This run uses the IHP SG13G2 PDK with a modified .lib file. The gates' delay, capacitance and power values were changed, so the results differ from those of the original IHP SG13G2. The other PDK files (.lef, .gds, wire RC) are unchanged.

### src/rtl/nn_readback_bank.sv
// Host-visible readback bank: snapshots datapath results on ListoIn rising edge and serves
// them through a 1-cycle registered read port with sticky ready/error/overrun flags.
module nn_readback_bank #(
  parameter int Width     = 4,
  parameter int NumCoeff  = 20,
  parameter int NumY      = 10,
  parameter int AddrWidth = 9
) (
  input  logic                      Clk,
  input  logic                      Reset_n,
  input  logic                      ListoIn,
  input  logic                      InError,
  input  logic [Width-1:0]          InDato,
  input  logic [NumCoeff*Width-1:0] Coeff,
  input  logic [Width-1:0]          Offset,
  input  logic [Width-1:0]          DatoEntradaSistema,
  input  logic [NumY*Width-1:0]     Y,
  input  logic                      Read,
  input  logic [AddrWidth-1:0]      Address,
  output logic [Width-1:0]          OutDato,
  output logic                      ReadValid,
  output logic                      AddrErr
);

  localparam int IdxW       = AddrWidth - 2;
  localparam int NumWords   = 5 + NumCoeff + NumY;
  localparam int WordErr    = 2;
  localparam int WordCoeff  = 3;
  localparam int WordOffset = 3 + NumCoeff;
  localparam int WordDse    = 4 + NumCoeff;
  localparam int WordY      = 5 + NumCoeff;

  logic             listo_q;
  logic             rdy_flag;
  logic             err_flag;
  logic             ovr_flag;
  logic [Width-1:0] dato_s;
  logic [Width-1:0] offset_s;
  logic [Width-1:0] dse_s;
  logic [Width-1:0] coeff_s [NumCoeff];
  logic [Width-1:0] y_s     [NumY];
  logic [Width-1:0] words   [NumWords];
  logic [Width-1:0] status_word;
  logic [Width-1:0] err_word;
  logic [Width-1:0] rd_word;
  logic [IdxW-1:0]  word_idx;
  logic             rise;
  logic             in_map;
  logic             hit;
  logic             rd_status;
  logic             rd_err;

  assign rise      = ListoIn & ~listo_q;
  assign word_idx  = Address[AddrWidth-1:2];
  assign in_map    = {1'b0, word_idx} < (IdxW+1)'(NumWords);
  assign hit       = Read & (Address[1:0] == 2'b00) & in_map;
  assign rd_status = hit & (word_idx == '0);
  assign rd_err    = hit & (word_idx == IdxW'(WordErr));

  always_comb begin
    status_word      = '0;
    status_word[2:0] = {ovr_flag, err_flag, rdy_flag};
    err_word         = '0;
    err_word[0]      = err_flag;
  end

  // Flat word table in address order; index = byte address / 4.
  assign words[0]          = status_word;
  assign words[1]          = dato_s;
  assign words[WordErr]    = err_word;
  assign words[WordOffset] = offset_s;
  assign words[WordDse]    = dse_s;

  generate
    for (genvar gi = 0; gi < NumCoeff; gi++) begin : g_coeff
      assign words[WordCoeff+gi] = coeff_s[gi];
      always_ff @(posedge Clk or negedge Reset_n) begin
        if (!Reset_n)  coeff_s[gi] <= '0;
        else if (rise) coeff_s[gi] <= Coeff[gi*Width +: Width];
      end
    end
    for (genvar gi = 0; gi < NumY; gi++) begin : g_y
      assign words[WordY+gi] = y_s[gi];
      always_ff @(posedge Clk or negedge Reset_n) begin
        if (!Reset_n)  y_s[gi] <= '0;
        else if (rise) y_s[gi] <= Y[gi*Width +: Width];
      end
    end
  endgenerate

  always_comb begin
    rd_word = '0;
    for (int k = 0; k < NumWords; k++) begin
      if (word_idx == IdxW'(k)) rd_word = words[k];
    end
  end

  always_ff @(posedge Clk or negedge Reset_n) begin
    if (!Reset_n) begin
      listo_q  <= 1'b0;
      dato_s   <= '0;
      offset_s <= '0;
      dse_s    <= '0;
    end else begin
      listo_q <= ListoIn;
      if (rise) begin
        dato_s   <= InDato;
        offset_s <= Offset;
        dse_s    <= DatoEntradaSistema;
      end
    end
  end

  // Sets take priority over clear-on-read so no event is lost in a collision.
  always_ff @(posedge Clk or negedge Reset_n) begin
    if (!Reset_n) begin
      rdy_flag <= 1'b0;
      ovr_flag <= 1'b0;
      err_flag <= 1'b0;
    end else begin
      if (rise)           rdy_flag <= 1'b1;
      else if (rd_status) rdy_flag <= 1'b0;

      if (rise && rdy_flag) ovr_flag <= 1'b1;
      else if (rd_status)   ovr_flag <= 1'b0;

      if (InError)     err_flag <= 1'b1;
      else if (rd_err) err_flag <= 1'b0;
    end
  end

  always_ff @(posedge Clk or negedge Reset_n) begin
    if (!Reset_n) begin
      ReadValid <= 1'b0;
      AddrErr   <= 1'b0;
      OutDato   <= '0;
    end else begin
      ReadValid <= Read;
      AddrErr   <= Read & ~hit;
      OutDato   <= hit ? rd_word : '0;
    end
  end

endmodule
### config.mk
export PLATFORM = ihp-sg13g2
export DESIGN_NAME = nn_readback_bank
export DESIGN_NICKNAME = d
export VERILOG_FILES = /design/src/rtl/nn_readback_bank.sv
export SDC_FILE = /design/constraint.sdc
export NUM_CORES = 1
export LEC_CHECK = 0
export BUFFER_PORTS_ARGS = -buffer_cell sg13g2_buf_2
export CAP_MARGIN = 30
export CORE_UTILIZATION = 30
export CTS_BUF_LIST = sg13g2_buf_2
export DETAILED_ROUTE_END_ITERATION = 8
export LIB_FILES = /design/modified/sg13g2_stdcell_typ_1p20V_25C.lib
export PLACE_DENSITY = 0.61
export SETUP_SLACK_MARGIN = 0.4
export SLEW_MARGIN = 30
export SYNTH_ARGS = -nofsm -noshare
export SYNTH_HDL_FRONTEND = slang
export SYNTH_SLANG_ARGS = --single-unit
export TNS_END_PERCENT = 10
### constraint.sdc
create_clock -name Clk -period 3.4 [get_ports Clk]
set_input_delay 0.68 -clock Clk [delete_from_list [all_inputs] [get_ports Clk]]
set_output_delay 0.68 -clock Clk [all_outputs]
set_load 0.02 [all_outputs]
### ihp-sg13g2_excerpts/config.mk
# Excerpt of ihp-sg13g2/config.mk
# A value set with ?= is a default, which the design's own settings replace.
export DONT_USE_CELLS += \
sg13g2_lgcp_1 \
sg13g2_sighold \
sg13g2_slgcp_1 \
sg13g2_dfrbp_2
export IO_PLACER_V ?= Metal2
export IO_PLACER_H ?= Metal3
export CORE_MARGIN ?= 17.5
export PLACE_DENSITY ?= 0.65
export MIN_ROUTING_LAYER    ?= Metal2
export MAX_ROUTING_LAYER    ?= Metal5
### ihp-sg13g2_excerpts/tech.lef
# Excerpt of ihp-sg13g2/lef/sg13g2_tech.lef
LAYER Metal2
  TYPE ROUTING ;
  DIRECTION VERTICAL ;
  PITCH 0.48 ;
  WIDTH 0.20 ;
END Metal2
LAYER Metal3
  TYPE ROUTING ;
  DIRECTION HORIZONTAL ;
  PITCH 0.42 ;
  WIDTH 0.20 ;
END Metal3
LAYER Metal4
  TYPE ROUTING ;
  DIRECTION VERTICAL ;
  PITCH 0.48 ;
  WIDTH 0.20 ;
END Metal4
LAYER Metal5
  TYPE ROUTING ;
  DIRECTION HORIZONTAL ;
  PITCH 0.42 ;
  WIDTH 0.20 ;
END Metal5
# Excerpt of ihp-sg13g2/lef/sg13g2_stdcell.lef
SITE CoreSite
  CLASS CORE ;
  SIZE 0.48 BY 3.78 ;
END CoreSite
### ihp-sg13g2_excerpts/setRC.tcl
# Excerpt of ihp-sg13g2/setRC.tcl
# Resistance in kohm and capacitance in pF, per um of wire. Final timing uses extracted values instead.
set_layer_rc -layer Metal2 -resistance 2.53519E-03 -capacitance 1.69121E-04
set_layer_rc -layer Metal3 -resistance 1.54329E-03 -capacitance 1.82832E-04
set_layer_rc -layer Metal4 -resistance 6.31424E-04 -capacitance 1.66454E-04
set_layer_rc -layer Metal5 -resistance 6.84051E-04 -capacitance 8.57431E-05
set_wire_rc -signal -resistance 2.07259E-03 -capacitance 1.73072E-04
set_wire_rc -clock -resistance 2.48603E-03 -capacitance 1.44812E-04
### ihp-sg13g2_excerpts/modified/cells.lib
/* Modified .lib (not the original IHP SG13G2 values) */
/* An excerpt, not the whole library; the values are the modified ones that the flow read. Cells:
   for some kinds of gate, the type with the most total area after synthesis (run 1). It also covers
   part of the worst setup path after layout (run 1). Delay tables are given for some arcs of that
   path, cut to the rows and columns near its slews and loads. The other tables are samples, cut to
   their first index points. Other cells, attributes and tables are omitted. */
/* /design/modified/sg13g2_stdcell_typ_1p20V_25C.lib (modified) */
library (sg13g2_stdcell_typ_1p20V_25C) {
  delay_model : table_lookup;
  capacitive_load_unit (1,pf);
  leakage_power_unit : "1pW";
  time_unit : "1ns";
  voltage_unit : "1V";
  input_threshold_pct_fall : 50;
  input_threshold_pct_rise : 50;
  nom_voltage : 1.2;
  output_threshold_pct_fall : 50;
  output_threshold_pct_rise : 50;
  slew_lower_threshold_pct_fall : 20;
  slew_lower_threshold_pct_rise : 20;
  slew_upper_threshold_pct_fall : 80;
  slew_upper_threshold_pct_rise : 80;
  power_lut_template (POWER_7x7ds1) {
    variable_1 : input_transition_time;
    variable_2 : total_output_net_capacitance;
  }
  lu_table_template (TIMING_DELAY_7x7ds1) {
    variable_1 : input_net_transition;
    variable_2 : total_output_net_capacitance;
  }
  power_lut_template (passive_POWER_7x1ds1) {
    variable_1 : input_transition_time;
  }
  cell (sg13g2_a21oi_1) {
    area : 9.072;
    pin (Y) {
      direction : "output";
      function : "!((A1*A2)+B1)";
      max_capacitance : 0.3;
      timing () {
        related_pin : "A1";
        timing_sense : negative_unate;
        timing_type : combinational;
        cell_fall (TIMING_DELAY_7x7ds1) {
          index_1 ("0.0186, 0.0966");
          index_2 ("0.001, 0.0234");
          values ( \
            "0.0327744, 0.11145", \
            "0.0569651, 0.146318" \
          );
        }
      }
    }
    pin (A1) {
      direction : "input";
      capacitance : 0.00286322;
    }
    pin (A2) {
      direction : "input";
      capacitance : 0.00289702;
    }
    pin (B1) {
      direction : "input";
      capacitance : 0.00273438;
    }
  }
  cell (sg13g2_a22oi_1) {
    area : 10.8486;
    cell_leakage_power : 141.642;
    pin (Y) {
      direction : "output";
      function : "!((A1*A2)+(B1*B2))";
      max_capacitance : 0.3;
      internal_power () {
        related_pin : "B2";
        rise_power (POWER_7x7ds1) {
          index_1 ("0.0186, 0.0966");
          index_2 ("0.001, 0.0234");
          values ( \
            "0.00546492, 0.00598096", \
            "0.00490568, 0.00550343" \
          );
        }
      }
    }
    pin (A1) {
      direction : "input";
      capacitance : 0.00294843;
    }
    pin (A2) {
      direction : "input";
      capacitance : 0.00294091;
    }
    pin (B1) {
      direction : "input";
      capacitance : 0.00288598;
    }
    pin (B2) {
      direction : "input";
      capacitance : 0.00286462;
    }
  }
  cell (sg13g2_and2_1) {
    area : 9.072;
    cell_leakage_power : 298.614;
    pin (X) {
      direction : "output";
      function : "(A*B)";
      max_capacitance : 0.3;
    }
    pin (A) {
      direction : "input";
      capacitance : 0.00312735;
    }
    pin (B) {
      direction : "input";
      capacitance : 0.00311943;
    }
  }
  cell (sg13g2_and3_1) {
    area : 12.7008;
    pin (X) {
      direction : "output";
      function : "(A*B*C)";
      max_capacitance : 0.3;
      timing () {
        related_pin : "B";
        timing_sense : positive_unate;
        timing_type : combinational;
        cell_fall (TIMING_DELAY_7x7ds1) {
          index_1 ("0.0966, 0.174, 0.3294");
          index_2 ("0.001, 0.0234");
          values ( \
            "0.119923, 0.18859", \
            "0.148313, 0.218976", \
            "0.188959, 0.264057" \
          );
        }
      }
    }
    pin (A) {
      direction : "input";
      capacitance : 0.00311894;
    }
    pin (B) {
      direction : "input";
      capacitance : 0.00309272;
    }
    pin (C) {
      direction : "input";
      capacitance : 0.00310265;
    }
  }
  cell (sg13g2_buf_2) {
    area : 9.072;
    pin (X) {
      direction : "output";
      function : "A";
      max_capacitance : 0.6;
      timing () {
        related_pin : "A";
        timing_sense : positive_unate;
        timing_type : combinational;
        cell_rise (TIMING_DELAY_7x7ds1) {
          index_1 ("0.0186, 0.0966");
          index_2 ("0.001, 0.0468, 0.078");
          values ( \
            "0.0549469, 0.123678, 0.166568", \
            "0.0916382, 0.161429, 0.204271" \
          );
        }
      }
    }
    pin (A) {
      direction : "input";
      capacitance : 0.00298596;
    }
  }
  cell (sg13g2_buf_8) {
    area : 23.5872;
    cell_leakage_power : 1503.14;
    pin (X) {
      direction : "output";
      function : "A";
      max_capacitance : 2.4;
    }
    pin (A) {
      direction : "input";
      capacitance : 0.00976499;
    }
  }
  cell (sg13g2_dfrbpq_1) {
    area : 48.9888;
    cell_leakage_power : 1066.98;
    pin (Q) {
      direction : "output";
      function : "IQ";
      max_capacitance : 0.3;
      timing () {
        related_pin : "CLK";
        timing_sense : non_unate;
        timing_type : rising_edge;
        cell_rise (TIMING_DELAY_7x7ds1) {
          index_1 ("0.0186, 0.0966");
          index_2 ("0.001, 0.0234");
          values ( \
            "0.128176, 0.181676", \
            "0.158984, 0.212956" \
          );
        }
      }
    }
    pin (CLK) {
      direction : "input";
      capacitance : 0.00307434;
      internal_power () {
        rise_power (passive_POWER_7x1ds1) {
          index_1 ("0.0186, 0.0966");
          values ( \
            "0.0217622, 0.0210012" \
          );
        }
      }
    }
    pin (D) {
      direction : "input";
      capacitance : 0.00157578;
    }
    pin (RESET_B) {
      direction : "input";
      capacitance : 0.00564619;
    }
    ff (IQ,IQN) {
      clear : "RESET_B'";
      clocked_on : "CLK";
      next_state : "D";
    }
  }
  cell (sg13g2_inv_1) {
    area : 5.4432;
    cell_leakage_power : 69.9336;
    pin (Y) {
      direction : "output";
      function : "!(A)";
      max_capacitance : 0.3;
      timing () {
        related_pin : "A";
        timing_sense : negative_unate;
        timing_type : combinational;
        cell_rise (TIMING_DELAY_7x7ds1) {
          index_1 ("0.0186, 0.0966");
          index_2 ("0.001, 0.0234, 0.039");
          values ( \
            "0.0250889, 0.103574, 0.156327", \
            "0.0485967, 0.155402, 0.210257" \
          );
        }
      }
    }
    pin (A) {
      direction : "input";
      capacitance : 0.0030395;
    }
  }
  cell (sg13g2_mux2_1) {
    area : 18.144;
    cell_leakage_power : 423.703;
    pin (X) {
      direction : "output";
      function : "(!S*A0)+(S*A1)";
      max_capacitance : 0.3;
      timing () {
        related_pin : "A0";
        timing_sense : positive_unate;
        timing_type : combinational;
        cell_rise (TIMING_DELAY_7x7ds1) {
          index_1 ("0.0186, 0.0966");
          index_2 ("0.001, 0.0234");
          values ( \
            "0.0660981, 0.125182", \
            "0.0958103, 0.155173" \
          );
        }
      }
      internal_power () {
        related_pin : "S";
        rise_power (POWER_7x7ds1) {
          index_1 ("0.0186, 0.0966, 0.174");
          index_2 ("0.001, 0.0234, 0.039");
          values ( \
            "0.0144321, 0.0150372, 0.0150809", \
            "0.0142868, 0.0148613, 0.0149542", \
            "0.0142372, 0.0146991, 0.0147971" \
          );
        }
      }
    }
    pin (A0) {
      direction : "input";
      capacitance : 0.00347569;
    }
    pin (A1) {
      direction : "input";
      capacitance : 0.00360576;
    }
    pin (S) {
      direction : "input";
      capacitance : 0.00631289;
    }
  }
  cell (sg13g2_nand3_1) {
    area : 9.072;
    cell_leakage_power : 145.599;
    pin (Y) {
      direction : "output";
      function : "!(A*B*C)";
      max_capacitance : 0.3;
      timing () {
        related_pin : "A";
        timing_sense : negative_unate;
        timing_type : combinational;
        cell_rise (TIMING_DELAY_7x7ds1) {
          index_1 ("0.0186, 0.0966");
          index_2 ("0.001, 0.0234");
          values ( \
            "0.0335604, 0.117097", \
            "0.0645754, 0.173402" \
          );
        }
      }
    }
    pin (A) {
      direction : "input";
      capacitance : 0.00336933;
    }
    pin (B) {
      direction : "input";
      capacitance : 0.0035211;
    }
    pin (C) {
      direction : "input";
      capacitance : 0.00348563;
    }
  }
  cell (sg13g2_nor2b_1) {
    area : 9.072;
    cell_leakage_power : 173.243;
    pin (Y) {
      direction : "output";
      function : "!(A+!B_N)";
      max_capacitance : 0.3;
    }
    pin (A) {
      direction : "input";
      capacitance : 0.00365435;
    }
    pin (B_N) {
      direction : "input";
      capacitance : 0.00283241;
    }
  }
  cell (sg13g2_nor3_2) {
    area : 16.3296;
    pin (Y) {
      direction : "output";
      function : "!(A+B+C)";
      max_capacitance : 0.6;
      timing () {
        related_pin : "B";
        timing_sense : negative_unate;
        timing_type : combinational;
        cell_fall (TIMING_DELAY_7x7ds1) {
          index_1 ("0.3294, 0.6408");
          index_2 ("0.001, 0.0468, 0.078");
          values ( \
            "0.065263, 0.159669, 0.200312", \
            "0.0847233, 0.218256, 0.273734" \
          );
        }
      }
    }
    pin (A) {
      direction : "input";
      capacitance : 0.00719961;
    }
    pin (B) {
      direction : "input";
      capacitance : 0.00718975;
    }
    pin (C) {
      direction : "input";
      capacitance : 0.00696481;
    }
  }
  cell (sg13g2_o21ai_1) {
    area : 9.072;
    cell_leakage_power : 206.423;
    pin (Y) {
      direction : "output";
      function : "!((A1+A2)*B1)";
      max_capacitance : 0.3;
      timing () {
        related_pin : "A1";
        timing_sense : negative_unate;
        timing_type : combinational;
        cell_rise (TIMING_DELAY_7x7ds1) {
          index_1 ("0.0186, 0.0966, 0.174");
          index_2 ("0.001, 0.0234, 0.039");
          values ( \
            "0.0581521, 0.194555, 0.287956", \
            "0.082953, 0.222748, 0.316395", \
            "0.0990791, 0.246876, 0.340865" \
          );
        }
      }
    }
    pin (A1) {
      direction : "input";
      capacitance : 0.00418072;
    }
    pin (A2) {
      direction : "input";
      capacitance : 0.00414234;
    }
    pin (B1) {
      direction : "input";
      capacitance : 0.00397994;
    }
  }
  cell (sg13g2_or2_1) {
    area : 9.072;
    pin (X) {
      direction : "output";
      function : "(A+B)";
      max_capacitance : 0.3;
      timing () {
        related_pin : "B";
        timing_sense : positive_unate;
        timing_type : combinational;
        cell_rise (TIMING_DELAY_7x7ds1) {
          index_1 ("0.174, 0.3294");
          index_2 ("0.039, 0.0648, 0.108");
          values ( \
            "0.283748, 0.376551, 0.531869", \
            "0.326499, 0.419077, 0.574015" \
          );
        }
      }
    }
    pin (A) {
      direction : "input";
      capacitance : 0.00288844;
    }
    pin (B) {
      direction : "input";
      capacitance : 0.00268763;
    }
  }
  cell (sg13g2_or3_1) {
    area : 12.7008;
    cell_leakage_power : 173.131;
    pin (X) {
      direction : "output";
      function : "(A+B+C)";
      max_capacitance : 0.3;
    }
    pin (A) {
      direction : "input";
      capacitance : 0.00303525;
    }
    pin (B) {
      direction : "input";
      capacitance : 0.00295733;
    }
    pin (C) {
      direction : "input";
      capacitance : 0.0028116;
    }
  }
  cell (sg13g2_or4_1) {
    area : 14.5152;
    pin (X) {
      direction : "output";
      function : "(A+B+C+D)";
      max_capacitance : 0.3;
      timing () {
        related_pin : "C";
        timing_sense : positive_unate;
        timing_type : combinational;
        cell_fall (TIMING_DELAY_7x7ds1) {
          index_1 ("0.0186, 0.0966");
          index_2 ("0.001, 0.0234");
          values ( \
            "0.216109, 0.32874", \
            "0.249425, 0.362886" \
          );
        }
      }
    }
    pin (A) {
      direction : "input";
      capacitance : 0.00302778;
    }
    pin (B) {
      direction : "input";
      capacitance : 0.00292167;
    }
    pin (C) {
      direction : "input";
      capacitance : 0.00288334;
    }
    pin (D) {
      direction : "input";
      capacitance : 0.00278728;
    }
  }
}
(results with the modified .lib)
# --- Word level (Yosys, flattened, before mapping) ---
# Index checks and enable logic that the tools add are counted.
op_classes:
  eq_ne: 34
  bitwise: 8
  muxes: 41
  magnitude_cmp: 1
  n_reduce_logical: 6
op_table:
  columns: ["cell", "count"]
  rows:
  - ["$mux W4", 35]
  - ["$eq A7 B5 Y1 const B", 16]
  - ["$eq A7 B4 Y1 const B", 8]
  - ["$eq A7 B3 Y1 const B", 4]
  - ["$eq A7 B6 Y1 const B", 3]
  - ["$eq A7 B2 Y1 const B", 2]
  - ["$eq A7 B1 Y1 const B", 1]
  - ["$logic_not A7 Y1", 1]
  - ["$lt A7 B6 Y1 const B", 1]
  - ["$and A1 B1 Y1", 6]
  - ["$reduce_bool A2 Y1", 3]
  - ["$mux W1", 5]
  - ["$mux W3", 1]
  - ["$logic_not A2 Y1", 1]
  - ["$not A1 Y1", 2]
  - ["$logic_and A1 B1 Y1", 1]
word_totals:
  register_bits: 142
  output_inout_bits: 6
  inputBits: 146

# --- Longest topological paths before layout ---
# Gate-level depths: netlist (run 1).
depth:
  depth_word: 37
  ltp_mapped: 9

# --- Least setup slack after synthesis (run 1) ---
# OpenSTA, ideal clock, no wires.
synth_timing:
  path_type: "input to register"
  from: "input port Address[7]"
  to: "register OutDato[0]"
  path_stages: 8
  setup_ps: 101
  t_arrival_ps: 1480
  slack_ps: 1819
  path_cell_list: "buf_8 > or2_1 > buf_8 > nor2_2 > and4_1 > or4_1 > nor4_1 > a21oi_1"
synth_via:
  elab_chain_cells: 37
  word_cells_on_any_way: 73
  classes_between: "order compare (1); eq/ne (34); mux (36); bitwise (1); reduce/logical (1)"
synth_lines:
  columns: ["element", "line", "source"]
  rows:
  - ["start, declared", "19", "input logic [AddrWidth-1:0] Address,"]
  - ["$logic_not A7 Y1", "94", "if (word_idx == IdxW'(k)) rd_word = words[k];"]
  - ["$mux W3", "94", null]
  - ["$mux W4 (34 in a row)", "94", null]
  - ["$mux W4 (*)", "140", "OutDato <= hit ? rd_word : '0;"]
  - ["end signal, assigned", "140", null]
  - ["end, declared", "20", "output logic [Width-1:0] OutDato,"]
# Mark *: on every way between the ends. The rest lies on a longest branch, timed or not.
# A chain may end at the register's enable or synchronous reset.

# --- Final worst setup path (run 1) ---
layout_timing:
  from: "input port Address[8]"
  to: "register OutDato[0]"
# Same word-level chain as after synthesis.

# --- The excerpt's cells in the synthesized netlist (run 1) ---
synth_cells_by_type:
  columns: ["cell", "count", "area_um2"]
  rows:
  - ["dfrbpq_1", 142, 6956.4]
  - ["mux2_1", 154, 2794.2]
  - ["a22oi_1", 32, 347.2]
  - ["nand3_1", 31, 281.2]
  - ["buf_8", 9, 212.3]
  - ["o21ai_1", 16, 145.2]
  - ["and2_1", 15, 136.1]
  - ["a21oi_1", 14, 127.0]
  - ["nor2b_1", 14, 127.0]
  - ["buf_2", 13, 117.9]
  - ["or3_1", 4, 50.8]
  - ["inv_1", 9, 49.0]
  - ["nor3_2", 3, 49.0]
  - ["and3_1", 3, 38.1]
  - ["or4_1", 2, 29.0]
  - ["or2_1", 2, 18.1]
  - ["other types (16)", 118, 1193.9]
  - ["all cells", 581, 12672.4]

# --- Worst setup path after layout (run 1), arc by arc ---
# With extracted wires. A load is pins plus wire; the timer also models wire resistance, so a delay can differ from the table's value at that load.
layout_launch:
  path_type: "input to register"
  input_arrival_ns: 0.6800
layout_path_arcs:
  columns: ["cell", "pins", "edges", "wire_delay_in_ns", "input_slew_ns", "fanout", "output_load_pF", "arc_delay_ns", "t_out_ns"]
  rows:
  - ["buf_2", "A->X", "rise->rise", 0.0000, 0.0001, 4, 0.0232, 0.0792, 0.7592]
  - ["buf_1", "A->X", "rise->rise", 0.0006, 0.0552, 8, 0.0460, 0.1899, 0.9497]
  - ["or2_1", "B->X", "rise->rise", 0.0003, 0.1881, 8, 0.0632, 0.3736, 1.3235]
  - ["nor3_2", "B->Y", "rise->fall", 0.0014, 0.3378, 5, 0.0350, 0.1362, 1.4612]
  - ["and3_1", "B->X", "fall->fall", 0.0006, 0.0977, 1, 0.0063, 0.1366, 1.5984]
  - ["or4_1", "C->X", "fall->fall", 0.0001, 0.0373, 1, 0.0059, 0.2487, 1.8471]
  - ["nor4_1", "B->Y", "fall->rise", 0.0001, 0.0646, 1, 0.0039, 0.1189, 1.9660]
  - ["a21oi_1", "A1->Y", "rise->fall", 0.0000, 0.0956, 1, 0.0030, 0.0645, 2.0306]
layout_path_end:
  t_arrival_ns: 2.0306
  required_ns: 3.7260
  slack_ns: 1.6954

(results with the modified .lib)
==> flow_summary.ini, run 1 <==
[status]
outcome = complete, but fails checks
violations = fanout limit

[critical_path]
rrSetupSlack_ps = 2130
reg2reg_depth = 5
arrival_ps = 2030
critPathLaunchType = input port
crit_required_ps = 3730
critical_path_class = in -> reg
crit_start = Address[8]
end_kind = register
crit_fanout = 8
r2r_start = listo_q
rr_endpoint = words[21]

[logic_synthesis]
synth.avg_cell_area_um2 = 21.8
syn_nets = 727
synthCells = 581
yosysSeqAreaShare_pct = 54.9
ys.flop_type = dfrbpq_1
yosysWarnings = 1
ys_ff_latch = 142
syn_area_um2 = 12700
ys_types = 32

[clocking]
cts_buffer_depth = 3
cts.sinks = 142
cts_hold_buf = 0
cts.clk_slew.worst_paths_ps = 60
cts_max_level = 5
cts_setup_buffers = 0
cts_tree = built
numCtsBuffers = 49
ctsResizeCount = 0
clock_latency_ps = 430
clock-root-buffer = buf_2

[sta]
max_slew_margin_pct = 80.2
finClkSkew_ps = 13.1
final.setup.tns_ps = 0
grt_setup_unrepaired = false
max_freq_ghz = 0.587
hold_viol = 0
slew_violations = 0
whs_ps = 267
final-setup-viol-count = 0
layout_min_cycle_time_ps = 1700
drv_fanout = 1
fin_crit_sh_pct = 50.1
worst_pin_slew_ps = 496

[pwr]
p_per_area_nw_per_um2 = 436
worst_ir_drop_vdd_uv = 3580
p_sw_share_pct = 11.7
p_int_mw = 5.60
power_mw = 6.35
p_clk_share_pct = 12.9
p_switching_uw = 743
p_leak_nw = 2010
p_comb_share_pct = 8.4
pwr-share-seq_pct = 78.7

[routing]
ant_nets = 0
drtIter0Drc = 319
drcViolationCount = 0
viasPerCell = 6.39
via_count = 5287
drt-pass1-iter-count = 4
routed_wl_mm = 31.6
routedWlPerCell_um = 38.2

[global_routing]
grt_pass1_wl_mm = 46.4
grt_max_degree = 17
grt_antenna_before_repair = 0
grt_use_total_pct = 7.32
grt-ovfl-total = 0
grt_pass1_vias = 5966

[floorplanning]
die_x_um = 241
start_util_pct = 30.3
top_level_ports = 152
dieArea_um2 = 57900
core_um2 = 41800
std_cell_rows = 54
taps = 0
die_h_um = 241

[final_layout]
fillerInstances = 2709
area.sequential_um2 = 6960
layoutNonFillerInstCount = 828
drive_above_1_share_pct = 25.5
nNetsFinal = 962
final_cell_mix = buf_2, mux2_1, dfrbpq_1, buf_1, a22oi_1
diodes = 0
multi_input_area_um2 = 5120
fin_util_pct = 34.8
area_growth_pct = 14.9
final_common_cell = buf_2

[min_path]
min_path_cells = 1
min_from = words[11]
worstHoldEndpoint = words[11]
min_path_type = reg -> reg

[place]
hpwl_mm = 25.7
numPortBuffers = 151
gp_congestion = 0.520
dp.cells = 765

[run]
cap_violations = 0
==> sequential cells by signal (all words and copies together), names as in the netlist <==
name and count:
coeff_s 80, words 40, OutDato 4, dato_s 4
dse_s 4, offset_s 4, AddrErr 1, ReadValid 1
err_flag 1, listo_q 1, ovr_flag 1, rdy_flag 1
==> worst max-delay path, cell delays in order <==
cell and delay [ps]:
buf_2 80, buf_1 190, or2_1 370, nor3_2 140, and3_1 140, or4_1 250
nor4_1 120, a21oi_1 60
==> layout make-up <==
| class | count | share of cell area [%] |
|---|---|---|
| Inverter | 10 | 0.386 |
| Multi-Input combinational cell | 388 | 35.2 |
| Clock buffer | 49 | 3.05 |
| Timing Repair Buffer | 225 | 13.1 |
| Sequential cell | 142 | 47.8 |
| Clock inverter | 14 | 0.523 |
==> cell families (layout without fill, tap and decap cells) <==
logic type / Yosys count / count (layout) / synth area share (%)
buffers and inverters: 51 / 298 / 4.71
muxes: 154 / 154 / 22.0
AOI/OAI and AO/OA: 65 / 65 / 5.20
DFF: 142 / 142 / 54.9
and+or+nand+nor: 169 / 169 / 13.1
==> power groups by stage <==
stage	Combinational [mW]	Sequential (mW)	Clock, mW
finish	0.534	4.99	0.820
CTS	0.536	5.00	0.827
detailed placement	0.534	5.06	0
global placement	0.532	5.06	0
floorplan	0.387	5.01	0
global route	0.572	5.01	0.915
==> metrics by stage <==
stage | setup slack [ps] | area, um2
2_1_floorplan | 1820 | 12700
3_3_place_gp | 1280 | 14000
3_5_place_dp | 1270 | 14000
4_1_cts | 1740 | 14600
5_1_grt | 1670 | 14600
6_report | 1700 | 14600
==> synthesized netlist by cell type (11+ instances only) <==
| master | count | area, um2 |
|---|---|---|
| nor2_1 | 13 | 94.3 |
| nor4_1 | 11 | 120 |
| a22oi_1 | 32 | 347 |
| and2_1 | 15 | 136 |
| buf_2 | 13 | 118 |
| nand2_1 | 19 | 138 |
| o21ai_1 | 16 | 145 |
| nand4_1 | 14 | 152 |
| nand3_1 | 31 | 281 |
| mux2_1 | 154 | 2790 |
| a21oi_1 | 14 | 127 |
| dfrbpq_1 | 142 | 6960 |
| nor2b_1 | 14 | 127 |
==> layer usage <==
| layer | track usage (%) | up-vias | wire, um |
|---|---|---|---|
| Metal5 | 0 | - | 25 |
| Metal4 | 0 | 4 | 801 |
| Metal3 | 12.6 | 125 | 15200 |
| Metal2 | 17.1 | 2448 | 15600 |
| Metal1 | - | 2710 | - |
==> worst max-delay path by stage <==
stage | end | cells past startpoint
global placement | OutDato[2] | 10
floorplan | OutDato[0] | 8
global route | OutDato[2] | 10
CTS | OutDato[2] | 10
detailed placement | OutDato[2] | 10
finish | OutDato[0] | 8
Power figures use the tool's default switching activity.
==> run 2, diff against run 1 <==
==> constraint.sdc (replaced) <==
create_clock -name Clk -period 1.7 [get_ports Clk]
set_input_delay 0.34 -clock Clk [delete_from_list [all_inputs] [get_ports Clk]]
set_output_delay 0.34 -clock Clk [all_outputs]
set_load 0.02 [all_outputs]
(results with the modified .lib)
==> flow_summary.ini, run 2 (synthesis results as in run 1) <==
[status]
outcome = complete, but fails checks
violations = fanout limit

[final_layout]
largest_register_ffs = 80
nNetsFinal = 1054
final_common_cell = buf_2
diodes = 0
final_cell_mix = buf_2, mux2_1, dfrbpq_1, buf_1, dlygate4sd3_1
layoutNonFillerInstCount = 920
drive_above_1_share_pct = 25.7
area_growth_pct = 25.7
top_register = coeff_s
fin_util_pct = 38.1

[routing]
wl_metal4_um = 437
wl_metal3_mm = 15.6
ant_nets = 0
dr.max_layer_used = Metal5
routedWlPerCell_um = 35.3
drcViolationCount = 0
viasPerCell = 6.09
via_count = 5606
drt-pass1-iter-count = 4
wl_metal2_mm = 16.4
routed_wl_mm = 32.5
drtIter0Drc = 288

[place]
hpwl_mm = 26.2
dp.cells = 794
gp_congestion = 0.512
numPortBuffers = 151

[global_routing]
grt_pass1_vias = 6082
grt_use_total_pct = 7.39
grt_pass1_wl_mm = 46.5
grt-ovfl-total = 0
grt_antenna_before_repair = 0
grt_max_degree = 17

[sta]
hold_viol = 0
finClkSkew_ps = 32.6
grt_setup_unrepaired = false
max_freq_ghz = 0.788
whs_ps = 71.2
worst_pin_slew_ps = 296
final.setup.tns_ps = 0
final-setup-viol-count = 0
layout_min_cycle_time_ps = 1270
drv_fanout = 1
slew_violations = 0
fin_crit_sh_pct = 74.7
max_slew_margin_pct = 88.2

[clocking]
cts_max_level = 5
cts.clk_slew.worst_paths_ps = 60
ctsResizeCount = 0
clock-root-buffer = buf_2
numCtsBuffers = 49
cts.sinks = 142
clock_latency_ps = 460
cts_buffer_depth = 3
cts_tree = built

[critical_path]
rr_endpoint = coeff_s[62]
crit_fanout = 8
path_cells = buf_2, buf_1, inv_1, buf_1, nand4_1, nand4_1, nor4_1, a21oi_1
rrSetupSlack_ps = 660
cp_slowest_stage_delay_ps = 310
crit_end = OutDato[2]
slowest_stage = nand4_1
critical_path_class = in -> reg
arrival_ps = 1610
end_kind = register
critPathLaunchType = input port
crit_required_ps = 2040
r2r_start = listo_q
crit_start = Address[2]
reg2reg_depth = 5

[min_path]
min_path_type = in -> reg

[floorplanning]
core_um2 = 41800
taps = 0
die_x_um = 241
die_h_um = 241
start_util_pct = 30.3
std_cell_rows = 54
top_level_ports = 152
dieArea_um2 = 57900

[run]
cap_violations = 0

[pwr]
power_mw = 12.9
p_per_area_nw_per_um2 = 807
p_leak_nw = 1980
worst_ir_drop_vdd_uv = 9370
[run 2: layout make-up]
type	instances	area, um2
Clock buffer	49	445
Clock inverter	14	76.2
Fill cell	2652	25900
Inverter	10	56.2
Multi-Input combinational cell	388	5120
Sequential cell	142	6960
Timing Repair Buffer	317	3270
[run 2: worst max-delay path, delay by kind of cell]
kind            cells  cell delay [ps]
simple gates        3              560
compound gates      1               60
buf+inv             4              650
[run 2: where the power goes]
part	total, mW	switching (mW)	internal (mW)
registers	9.97	0.196	9.78
logic	1.22	0.401	0.820
clock network	1.66	0.932	0.729
total	12.9	1.53	11.3
[run 2: worst min path at each step]
stage,endpoint,cells past startpoint,from
after global placement,rdy_flag,1,rdy_flag
after CTS,coeff_s[79],2,Coeff[3]
after floorplan,ovr_flag,2,ovr_flag
after detailed placement,rdy_flag,1,rdy_flag
after global routing,coeff_s[19],2,Coeff[63]
final,coeff_s[47],2,Coeff[35]
[run 2: timing repair]
action | in CTS | in global routing
hold buffers | 2 | 61
setup buffers | 0 | 0
endpoints found under the hold margin | 2 | 61
[run 2: metal layers]
layer   up-vias  track usage [%]
Metal1     2893                -
Metal3       82             12.8
Metal2     2627             17.2
Metal5        -                0
Metal4        4                0
[run 2: through the flow]
stage / area (um2) / setup WS (ps)
after floorplan: 12700 / 459
after global placement: 14400 / 17.0
after detailed placement: 14400 / 42.0
after CTS: 14900 / 448
after global routing: 15900 / 410
final: 15900 / 430
==> run 3, diff against run 2 <==
==> constraint.sdc (replaced) <==
create_clock -name Clk -period 1.32 [get_ports Clk]
set_input_delay 0.264 -clock Clk [delete_from_list [all_inputs] [get_ports Clk]]
set_output_delay 0.264 -clock Clk [all_outputs]
set_load 0.02 [all_outputs]
(results with the modified .lib)
==> flow_summary.ini, run 3 (synthesis results as in run 1) <==
[sta]
final-setup-viol-count = 0
drv_fanout = 1
finClkSkew_ps = 32.8
hold_viol = 0
layout_min_cycle_time_ps = 1030
worst_pin_slew_ps = 241
fin_crit_sh_pct = 78.0
max_freq_ghz = 0.972
grt_setup_unrepaired = true
max_slew_margin_pct = 90.4
worst_slack_ps = 291
slew_violations = 0

[global_routing]
grt_antenna_before_repair = 0
metal3_usage_pct = 12.6
grt_pass1_vias = 6675
grt-ovfl-total = 0
use_metal2_pct = 18.3
use_metal4_pct = 0.136
grt_pass1_wl_mm = 48.5
grt_use_total_pct = 7.61
grt_max_degree = 17
top_usage_layer = Metal2

[clocking]
numCtsBuffers = 49
cts_buffer_depth = 3
cts_max_level = 5
clock_latency_ps = 460
cts_tree = built
cts.sinks = 142
cts.clk_slew.worst_paths_ps = 90
clock-root-buffer = buf_2

[routing]
drcViolationCount = 0
drtIter0Drc = 288
via_count = 5919
ant_nets = 0
routedWlPerCell_um = 32.3
routed_wl_mm = 33.2
drt-pass1-iter-count = 5
viasPerCell = 5.76

[final_layout]
drive_above_1_share_pct = 26.7
top_register = coeff_s
area_growth_pct = 40.0
fillerInstances = 2512
diodes = 0
final_common_cell = buf_2
nNetsFinal = 1161
final_cell_mix = buf_2, mux2_1, dfrbpq_1, dlygate4sd3_1, buf_1
largest_register_ffs = 80
fin_util_pct = 42.4

[place]
dp_slack_ps = -77.1
numPortBuffers = 151
gp_congestion = 0.528
hpwl_mm = 26.3

[floorplanning]
taps = 0
die_h_um = 241
core_um2 = 41800
start_util_pct = 30.3
die_x_um = 241
std_cell_rows = 54
top_level_ports = 152
dieArea_um2 = 57900

[critical_path]
rr_endpoint = OutDato[0]
r2r_start = coeff_s[28]
end_kind = register
reg2reg_depth = 6
crit_required_ps = 1690
critical_path_class = reg -> reg
critPathLaunchType = register
arrival_ps = 1400
crit_fanout = 2
rrSetupSlack_ps = 290

[status]
outcome = complete, but fails checks
violations = fanout limit

[pwr]
p_switching_mw = 1.98
p_sw_share_pct = 11.8
p_per_area_nw_per_um2 = 946
pwr-share-seq_pct = 76.6
p_clk_share_pct = 12.6
p_leak_nw = 1960
power_mw = 16.8
p_int_mw = 14.8
p_comb_share_pct = 10.7
worst_ir_drop_vdd_uv = 12500

[run]
cap_violations = 0

[min_path]
min_path_type = in -> async
## run 3: cell types whose count changed in the layout (fill, tap and decap cells not counted), sizes merged
cell / before / now
buf: 303 / 338
dlygate4sd3: 63 / 135
## run 3: critical path: stages, from the launching register on
cell	delay, ps
dfrbpq_1	180
mux2_1	100
a22oi_1	90
nor2_1	40
or4_1	270
nor4_1	190
a21oi_1	80
## run 3: cell type report
cell class | count | area, um2 | share of cell area (%)
flip-flops and latches | 142 | 6970 | 39.3
multi-input cells | 388 | 5120 | 28.9
repair buffers | 424 | 5070 | 28.6
clock buffers | 49 | 445 | 2.51
clock inverters | 14 | 76.2 | 0.430
inverters | 10 | 56.2 | 0.317
## run 3: what timing repair did
action | CTS | global route
pin swaps | 0 | 0
hold endpoints to repair | 135 | 1
resized for setup | 4 | 8
hold buffers | 134 | 1
endpoints found under the setup margin | 20 | 60
cloned | 0 | 0
setup buffers | 0 | 0
## run 3: how the worst max path moves through the flow
stage | from | to | cells after the start | slack [ps]
after floorplan | Address[7] | OutDato[0] | 8 | 190
after global placement | Address[8] | OutDato[2] | 9 | -80
after detailed placement | Address[7] | OutDato[2] | 8 | -80
after CTS | OutDato[0] | OutDato[0] | 1 | 290
after global routing | OutDato[0] | OutDato[0] | 1 | 230
final | coeff_s[28] | OutDato[0] | 6 | 290
## run 3: layer usage
metal   wire [um]  share of wire [%]  up-vias
Metal2      16900                 51     2683
Metal1          -                  -     3109
Metal3      15300                 46      127
Metal5          0                  0        -
Metal4        953                2.9        0
## run 3: stage by stage
stage / setup TNS [ps] / hold slack (ps) / instance area (um2) / cells
6_report: 0 / 97.6 / 17700 / 1027
5_1_grt: 0 / 30.4 / 17700 / 1027
4_1_cts: 0 / 0.615 / 17700 / 1026
3_5_place_dp: -173 / 257 / 14900 / 829
3_3_place_gp: -199 / 258 / 14900 / 829
2_1_floorplan: 0 / 245 / 12800 / 581
## run 3: power groups by stage
| stage | sequential (mW) | combinational (mW) | clock (mW) |
|---|---|---|---|
| 2_1_floorplan | 12.9 | 1.02 | 0 |
| 4_1_cts | 12.9 | 1.80 | 2.14 |
| 3_5_place_dp | 13.0 | 1.50 | 0 |
| 5_1_grt | 12.9 | 1.91 | 2.35 |
| 6_report | 12.9 | 1.80 | 2.12 |
| 3_3_place_gp | 13.0 | 1.49 | 0 |
